File: config.mk
export PLATFORM = ihp-sg13g2
export DESIGN_NAME = mem_access_scheduler_flat
export DESIGN_NICKNAME = d
export VERILOG_FILES = /design/src/rtl/mem_access_scheduler_if.sv /design/src/rtl/mem_access_scheduler.sv /design/src/flat_wrapper.sv
export SDC_FILE = /design/constraint.sdc
export NUM_CORES = 1
export LEC_CHECK = 0
export BUFFER_PORTS_ARGS = -buffer_cell sg13g2_buf_2
export CORE_MARGIN = 25
export CORE_UTILIZATION = 54
export DETAILED_ROUTE_END_ITERATION = 12
export PLACE_DENSITY = 0.95
export SLEW_MARGIN = 20
export SYNTH_ARGS = -nofsm -noshare
export SYNTH_HDL_FRONTEND = slang
export SYNTH_SLANG_ARGS = --single-unit
File: constraint.sdc
create_clock -name i_clk -period 3 [get_ports i_clk]
set_clock_uncertainty 0.1 [all_clocks]
set_input_delay 0.3 -clock i_clk [delete_from_list [all_inputs] [get_ports i_clk]]
set_output_delay 0.3 -clock i_clk [all_outputs]
set_load 0.01 [all_outputs]
File: src/rtl/mem_access_scheduler_if.sv
// rtl/mem_access_scheduler_if.sv - PE requester and memory port bundle for the access scheduler
interface mem_access_scheduler_if #(
    parameter int NUM_REQ    = 5,
    parameter int DATA_WIDTH = 20
);
    logic [NUM_REQ-1:0]            req_valid;
    logic [NUM_REQ*DATA_WIDTH-1:0] req_data;
    logic [NUM_REQ-1:0]            req_ready;
    logic                          mem_req_valid;
    logic [DATA_WIDTH-1:0]         mem_req_data;
    logic                          mem_req_ready;
    logic                          mem_rsp_valid;

    // Requesters and memory model side
    modport master (
        output req_valid, req_data, mem_req_ready, mem_rsp_valid,
        input  req_ready, mem_req_valid, mem_req_data
    );

    // Scheduler side
    modport slave (
        input  req_valid, req_data, mem_req_ready, mem_rsp_valid,
        output req_ready, mem_req_valid, mem_req_data
    );
endinterface

File: src/rtl/mem_access_scheduler.sv
// rtl/mem_access_scheduler.sv - load-gated round-robin PE packet scheduler into shared CNN memory
module mem_access_scheduler #(
    parameter int NUM_REQ         = 5,
    parameter int DATA_WIDTH      = 20,
    parameter int FILTER_NUM      = 3,
    parameter int IFMAP_NUM       = 5,
    parameter int DEPTH_R         = 3,
    parameter int WIDTH_R         = 3,
    parameter int MAX_OUTSTANDING = 4
) (
    input  logic                       i_clk,
    input  logic                       i_rst_n,
    mem_access_scheduler_if.slave      bus,
    input  logic                       i_fload_valid,
    input  logic [7:0]                 i_fload_addr,
    input  logic                       i_mload_valid,
    input  logic [7:0]                 i_mload_addr,
    output logic [$clog2(NUM_REQ)-1:0] o_grant_idx,
    output logic [7:0]                 o_result_count,
    output logic                       o_done,
    output logic                       o_err
);
    localparam int IDX_W = $clog2(NUM_REQ);
    localparam int OUT_W = $clog2(MAX_OUTSTANDING + 1);

    localparam logic [7:0]       FILTER_LAST   = 8'(FILTER_NUM * FILTER_NUM - 1);
    localparam logic [7:0]       IFMAP_LAST    = 8'(IFMAP_NUM * IFMAP_NUM - 1);
    localparam logic [7:0]       RESULT_TARGET = 8'(DEPTH_R * WIDTH_R);
    localparam logic [OUT_W-1:0] OUT_MAX       = OUT_W'(MAX_OUTSTANDING);
    localparam logic [IDX_W-1:0] LAST_IDX      = IDX_W'(NUM_REQ - 1);

    localparam logic [1:0] T_RESULT  = 2'b00;
    localparam logic [1:0] T_ILLEGAL = 2'b11;

    typedef enum logic [1:0] {
        S_LOAD,
        S_ARB,
        S_SEND,
        S_DONE
    } state_t;

    state_t                r_state;
    logic                  r_filter_loaded;
    logic                  r_ifmap_loaded;
    logic [IDX_W-1:0]      r_rr_ptr;
    logic [OUT_W-1:0]      r_outstanding;
    logic                  r_mem_req_valid;
    logic [DATA_WIDTH-1:0] r_mem_req_data;
    logic [IDX_W-1:0]      r_grant_idx;
    logic [7:0]            r_result_count;
    logic                  r_done;
    logic                  r_err;

    logic [NUM_REQ-1:0]    w_elig;
    logic [1:0]            w_req_type;
    logic                  w_pick_valid;
    logic [IDX_W-1:0]      w_pick_idx;
    logic [DATA_WIDTH-1:0] w_pick_data;
    logic [1:0]            w_pick_type;
    logic [NUM_REQ-1:0]    w_req_ready;
    int                    w_cand;
    logic [1:0]            w_send_type;
    logic                  w_fwd;
    logic                  w_fwd_read;
    logic                  w_rsp_ok;
    logic                  w_rsp_orphan;
    logic                  w_illegal_pick;
    logic [7:0]            w_count_next;

    // Eligibility: writes and illegal packets never count against the read window
    always_comb begin
        w_elig     = '0;
        w_req_type = '0;
        for (int i = 0; i < NUM_REQ; i++) begin
            w_req_type = bus.req_data[i*DATA_WIDTH + DATA_WIDTH - 2 +: 2];
            w_elig[i]  = bus.req_valid[i] &&
                         ((w_req_type == T_RESULT) || (w_req_type == T_ILLEGAL) ||
                          (r_outstanding < OUT_MAX));
        end
    end

    // Round-robin search starting at rr_ptr, wrapping modulo NUM_REQ
    always_comb begin
        w_pick_valid = 1'b0;
        w_pick_idx   = '0;
        w_cand       = 0;
        for (int k = 0; k < NUM_REQ; k++) begin
            w_cand = int'(r_rr_ptr) + k;
            if (w_cand >= NUM_REQ) begin
                w_cand = w_cand - NUM_REQ;
            end
            for (int i = 0; i < NUM_REQ; i++) begin
                if (!w_pick_valid && (w_cand == i) && w_elig[i]) begin
                    w_pick_valid = 1'b1;
                    w_pick_idx   = IDX_W'(i);
                end
            end
        end
    end

    // Packet mux and one-hot accept strobe for the picked requester
    always_comb begin
        w_pick_data = '0;
        w_req_ready = '0;
        for (int i = 0; i < NUM_REQ; i++) begin
            if (w_pick_idx == IDX_W'(i)) begin
                w_pick_data = bus.req_data[i*DATA_WIDTH +: DATA_WIDTH];
            end
            w_req_ready[i] = (r_state == S_ARB) && w_pick_valid && (w_pick_idx == IDX_W'(i));
        end
    end

    assign w_pick_type    = w_pick_data[DATA_WIDTH-1 -: 2];
    assign w_send_type    = r_mem_req_data[DATA_WIDTH-1 -: 2];
    assign w_fwd          = (r_state == S_SEND) && bus.mem_req_ready;
    assign w_fwd_read     = w_fwd && (w_send_type != T_RESULT);
    assign w_rsp_ok       = bus.mem_rsp_valid && (r_outstanding != '0);
    assign w_rsp_orphan   = bus.mem_rsp_valid && (r_outstanding == '0);
    assign w_illegal_pick = (r_state == S_ARB) && w_pick_valid && (w_pick_type == T_ILLEGAL);
    assign w_count_next   = r_result_count + 8'd1;

    // Scheduler FSM with load tracking, read window and result counting
    always_ff @(posedge i_clk or negedge i_rst_n) begin
        if (!i_rst_n) begin
            r_state         <= S_LOAD;
            r_filter_loaded <= 1'b0;
            r_ifmap_loaded  <= 1'b0;
            r_rr_ptr        <= '0;
            r_outstanding   <= '0;
            r_mem_req_valid <= 1'b0;
            r_mem_req_data  <= '0;
            r_grant_idx     <= '0;
            r_result_count  <= '0;
            r_done          <= 1'b0;
            r_err           <= 1'b0;
        end else begin
            if (i_fload_valid && (i_fload_addr == FILTER_LAST)) begin
                r_filter_loaded <= 1'b1;
            end
            if (i_mload_valid && (i_mload_addr == IFMAP_LAST)) begin
                r_ifmap_loaded <= 1'b1;
            end

            r_err <= w_illegal_pick || w_rsp_orphan;

            // A forward and a response in the same cycle cancel out
            case ({w_fwd_read, w_rsp_ok})
                2'b10:   r_outstanding <= r_outstanding + OUT_W'(1);
                2'b01:   r_outstanding <= r_outstanding - OUT_W'(1);
                default: r_outstanding <= r_outstanding;
            endcase

            case (r_state)
                S_LOAD: begin
                    if (r_filter_loaded && r_ifmap_loaded) begin
                        r_state <= S_ARB;
                    end
                end
                S_ARB: begin
                    if (w_pick_valid) begin
                        r_mem_req_data <= w_pick_data;
                        r_grant_idx    <= w_pick_idx;
                        r_rr_ptr       <= (w_pick_idx == LAST_IDX) ? '0 : w_pick_idx + IDX_W'(1);
                        // Illegal packets are swallowed here and never reach memory
                        if (w_pick_type != T_ILLEGAL) begin
                            r_mem_req_valid <= 1'b1;
                            r_state         <= S_SEND;
                        end
                    end
                end
                S_SEND: begin
                    if (bus.mem_req_ready) begin
                        r_mem_req_valid <= 1'b0;
                        r_state         <= S_ARB;
                        if (w_send_type == T_RESULT) begin
                            r_result_count <= w_count_next;
                            if (w_count_next == RESULT_TARGET) begin
                                r_state <= S_DONE;
                                r_done  <= 1'b1;
                            end
                        end
                    end
                end
                S_DONE: begin
                    r_done <= 1'b1;
                end
                default: r_state <= S_LOAD;
            endcase
        end
    end

    assign bus.req_ready     = w_req_ready;
    assign bus.mem_req_valid = r_mem_req_valid;
    assign bus.mem_req_data  = r_mem_req_data;
    assign o_grant_idx       = r_grant_idx;
    assign o_result_count    = r_result_count;
    assign o_done            = r_done;
    assign o_err             = r_err;
endmodule

File: src/flat_wrapper.sv
// flat-port wrapper written by rule: the top's interface ports become plain ports
module mem_access_scheduler_flat 
#(
    parameter int NUM_REQ         = 5,
    parameter int DATA_WIDTH      = 20,
    parameter int FILTER_NUM      = 3,
    parameter int IFMAP_NUM       = 5,
    parameter int DEPTH_R         = 3,
    parameter int WIDTH_R         = 3,
    parameter int MAX_OUTSTANDING = 4
)
  (i_clk, i_rst_n, i_fload_valid, i_fload_addr, i_mload_valid, i_mload_addr, o_grant_idx, o_result_count, o_done, o_err, bus_req_valid, bus_req_data, bus_mem_req_ready, bus_mem_rsp_valid, bus_req_ready, bus_mem_req_valid, bus_mem_req_data);
  mem_access_scheduler_if #(.NUM_REQ(NUM_REQ), .DATA_WIDTH(DATA_WIDTH)) bus_i ();
  input  logic i_clk;
  input  logic i_rst_n;
  input  logic i_fload_valid;
  input  logic [7:0] i_fload_addr;
  input  logic i_mload_valid;
  input  logic [7:0] i_mload_addr;
  output logic [$clog2(NUM_REQ)-1:0] o_grant_idx;
  output logic [7:0] o_result_count;
  output logic o_done;
  output logic o_err;
  input wire logic [$bits(bus_i.req_valid)-1:0] bus_req_valid;
  input wire logic [$bits(bus_i.req_data)-1:0] bus_req_data;
  input wire logic [$bits(bus_i.mem_req_ready)-1:0] bus_mem_req_ready;
  input wire logic [$bits(bus_i.mem_rsp_valid)-1:0] bus_mem_rsp_valid;
  output wire logic [$bits(bus_i.req_ready)-1:0] bus_req_ready;
  output wire logic [$bits(bus_i.mem_req_valid)-1:0] bus_mem_req_valid;
  output wire logic [$bits(bus_i.mem_req_data)-1:0] bus_mem_req_data;
  assign bus_i.req_valid = bus_req_valid;
  assign bus_i.req_data = bus_req_data;
  assign bus_i.mem_req_ready = bus_mem_req_ready;
  assign bus_i.mem_rsp_valid = bus_mem_rsp_valid;
  assign bus_req_ready = bus_i.req_ready;
  assign bus_mem_req_valid = bus_i.mem_req_valid;
  assign bus_mem_req_data = bus_i.mem_req_data;
  mem_access_scheduler #(.NUM_REQ(NUM_REQ), .DATA_WIDTH(DATA_WIDTH), .FILTER_NUM(FILTER_NUM), .IFMAP_NUM(IFMAP_NUM), .DEPTH_R(DEPTH_R), .WIDTH_R(WIDTH_R), .MAX_OUTSTANDING(MAX_OUTSTANDING)) u_core (.i_clk(i_clk), .i_rst_n(i_rst_n), .bus(bus_i), .i_fload_valid(i_fload_valid), .i_fload_addr(i_fload_addr), .i_mload_valid(i_mload_valid), .i_mload_addr(i_mload_addr), .o_grant_idx(o_grant_idx), .o_result_count(o_result_count), .o_done(o_done), .o_err(o_err));
endmodule
==> results.json <==
{
  "numCtsBuffers": 9,
  "max-clock-path-buffers": 2,
  "slowest_delay_ns": 0.24,
  "postSynthAreaPerCell_um2": 14.4,
  "drive_above_1_share_pct": 30.3,
  "nets": 735,
  "cts.sinks": 44,
  "globalplace.congestion": 0.628,
  "cp-startpoint": "u_core.r_outstanding[2]",
  "ys_seq_area_share_pct": 36.1,
  "slowest_stage": "dfrbpq_1",
  "drtIter0Drc": 455,
  "synthDominantCellAreaShare_pct": 36.1,
  "fin_crit_ns": 2.81,
  "power_frac_comb_pct": 56.1,
  "relSlewSlack_pct": 87.8,
  "required_ns": 2.60,
  "ctsHoldBuffers": 0,
  "root_buffer": "buf_4",
  "num_vias": 4100,
  "path_max_fanout": 8,
  "stdcell_count": 610,
  "portBuffers": 165,
  "hold_depth": 3,
  "yosysWarnings": 1,
  "worst_pin_slew_ns": 0.305,
  "fin_crit_sh_pct": 93.7,
  "clk_transition_reported_paths_ns": 0.04,
  "reg2regPathDepth": 14,
  "ant_nets": 0,
  "ios": 166,
  "synth_seq_cells": 44,
  "max_freq_ghz": 0.356,
  "die_area_mm2": 0.0241,
  "fin_area_mm2": 0.00763,
  "slew_violations": 0,
  "rrSetupSlack_ns": 0.33,
  "ys_top_cells_by_area": "dfrbpq_1 36%, a22oi_1 7.6%, mux2_1 7.0%",
  "antenna_found_initial": 0,
  "place_area_mm2": 0.00744,
  "cpMostUsedCell": "buf_2",
  "sw_frac_of_total_pct": 38.8,
  "p_sw_mw": 1.31,
  "hold_viol": 0,
  "drv_fanout": 0,
  "worstHoldStart": "i_mload_addr[4]",
  "p_per_area_mw_per_mm2": 443,
  "clockPowerShare_pct": 7.3,
  "fp.dieW_um": 155,
  "cellInternalPower_mw": 2.07,
  "antenna_cells": 0,
  "rows": 27,
  "syn_inst": 415,
  "tap_cells": 0,
  "setup_tns_ns": 0,
  "synthFlopType": "dfrbpq_1",
  "routed_wl_mm": 19.1,
  "criticalPathCategory": "flop to output pin",
  "tritoncts": "built",
  "power_frac_seq_pct": 36.6,
  "start_util_pct": 55.9,
  "grt_max_degree": 9,
  "peakVddDrop_uv": 5830,
  "drt-vias-per-instance": 6.72,
  "dp_cells": 593,
  "worstPathCellList": "buf_1 -> buf_2 -> a21oi_2 -> or3_1 -> a221oi_1 -> nand4_1 -> buf_1 -> or2_1 -> a221oi_1 -> buf_2 -> and2_1 -> buf_2",
  "die_y_um": 155,
  "hpwl_mm": 16.2,
  "area_growth_pct": 27.8,
  "yosysMostFrequentCell": "nand2_1",
  "outcome": "complete, no violations",
  "syn_nets": 542,
  "hold-worst-slack_ns": 0.156,
  "p_leak_nw": 244,
  "netlist_area_mm2": 0.00597,
  "cap_violations": 0,
  "yosysTopAreaCell": "dfrbpq_1",
  "insertion_delay_ns": 0.23,
  "min_path_type": "input port to flop",
  "h-tree-depth": 3,
  "yosys-top-cells-count": "48 x nand2_1, 44 x dfrbpq_1, 42 x a22oi_1",
  "worst_setup_path_start_kind": "flop",
  "arrival_ns": 2.41,
  "setup_viol": 0,
  "grt_pass1_vias": 3900,
  "yosysUniqueCellTypes": 32,
  "endpoint_kind": "output pin",
  "drc": 0,
  "wl_per_cell_um": 31.3,
  "grt_usage_pct": 10.5,
  "r2r-start": "u_core.r_outstanding[2]",
  "core_mm2": 0.0107,
  "grt_pass1_wl_mm": 28.1,
  "first_pass_iters": 5,
  "overflow": 0
}
## critical path: cells and delay by family (launching register included)
family                 cells  cell delay, ns
AO/OA/AOI/OAI              3            0.54
buffers and inverters      5            0.80
flip-flops                 1            0.24
AND/OR/NAND/NOR            4            0.61
## layer usage
layer   up-vias  share of wire (%)  wire length, µm  GRT usage [%]
Metal1     1920                  -                -              -
Metal2     1855                 47             9030           25.9
Metal3      315                 45             8500           16.8
Metal4       10                7.7             1480          0.361
Metal5        -               0.41               78              0
## repair_timing
item / in CTS / in global routing
resized for setup: 0 / 4
setup buffers: 0 / 4
endpoints found under the setup margin: 0 / 11
## state kept, by name, indices dropped and copies added (netlist names), 2 cells and up
signal	count
u_core.bus.mem_req_data	20
u_core.o_result_count	8
u_core.o_grant_idx	3
u_core.r_outstanding	3
u_core.r_rr_ptr	3
u_core.r_state	2
## power groups by stage
stage / sequential (mW) / clock, mW / combinational, mW
2_1_floorplan: 1.24 / 0 / 1.32
3_3_place_gp: 1.24 / 0 / 1.73
3_5_place_dp: 1.24 / 0 / 1.81
4_1_cts: 1.24 / 0.251 / 1.82
5_1_grt: 1.26 / 0.278 / 2.06
6_report: 1.24 / 0.248 / 1.90
## layout make-up
cell class,count,area (µm²)
flip-flops and latches,44,2160
repair buffers,212,1850
clock inverters,4,21.8
clock buffers,9,131
multi-input cells,325,3390
inverters,16,88.9
fillers,500,3050
## final timing paths
path,endpoint
max in group asynchronous,u_core.bus.mem_req_data[9]
max,bus_req_ready[1]
min reg2reg,u_core.o_done
max reg2reg,u_core.bus.mem_req_data[10]
min,u_core.r_ifmap_loaded
min in group asynchronous,u_core.o_grant_idx[1]
## logic make-up (layout without fill, tap and decap cells)
logic type	count (synthesis)	count (layout)	share of synthesized area [%]
simple gates	166	166	24.4
compound gates	122	122	21.9
buf+inv	46	241	7.26
flops	44	44	36.1
mux	23	23	6.99
xor+xnor	14	14	3.40
## cell usage in the layout (no fill, tap or decap), types with 16 or more instances in the layout
cell type	n
nor2_1	24
mux2_1	23
nand2_1	48
inv_1	19
nand3_1	24
dfrbpq_1	44
nand2b_1	16
buf_2	169
buf_1	43
a21oi_1	28
a22oi_1	42
o21ai_1	25
## per-stage QoR
stage	utilization, %	total power [mW]	setup WS (ns)
floorplan	-	2.57	0.854
global placement	69.7	2.97	0.428
detailed placement	69.7	3.06	0.266
CTS	71.1	3.31	0.131
global route	71.5	3.59	-0.0128
finish	71.5	3.38	0.188
Note: power is estimated with default switching activity, not from simulation.
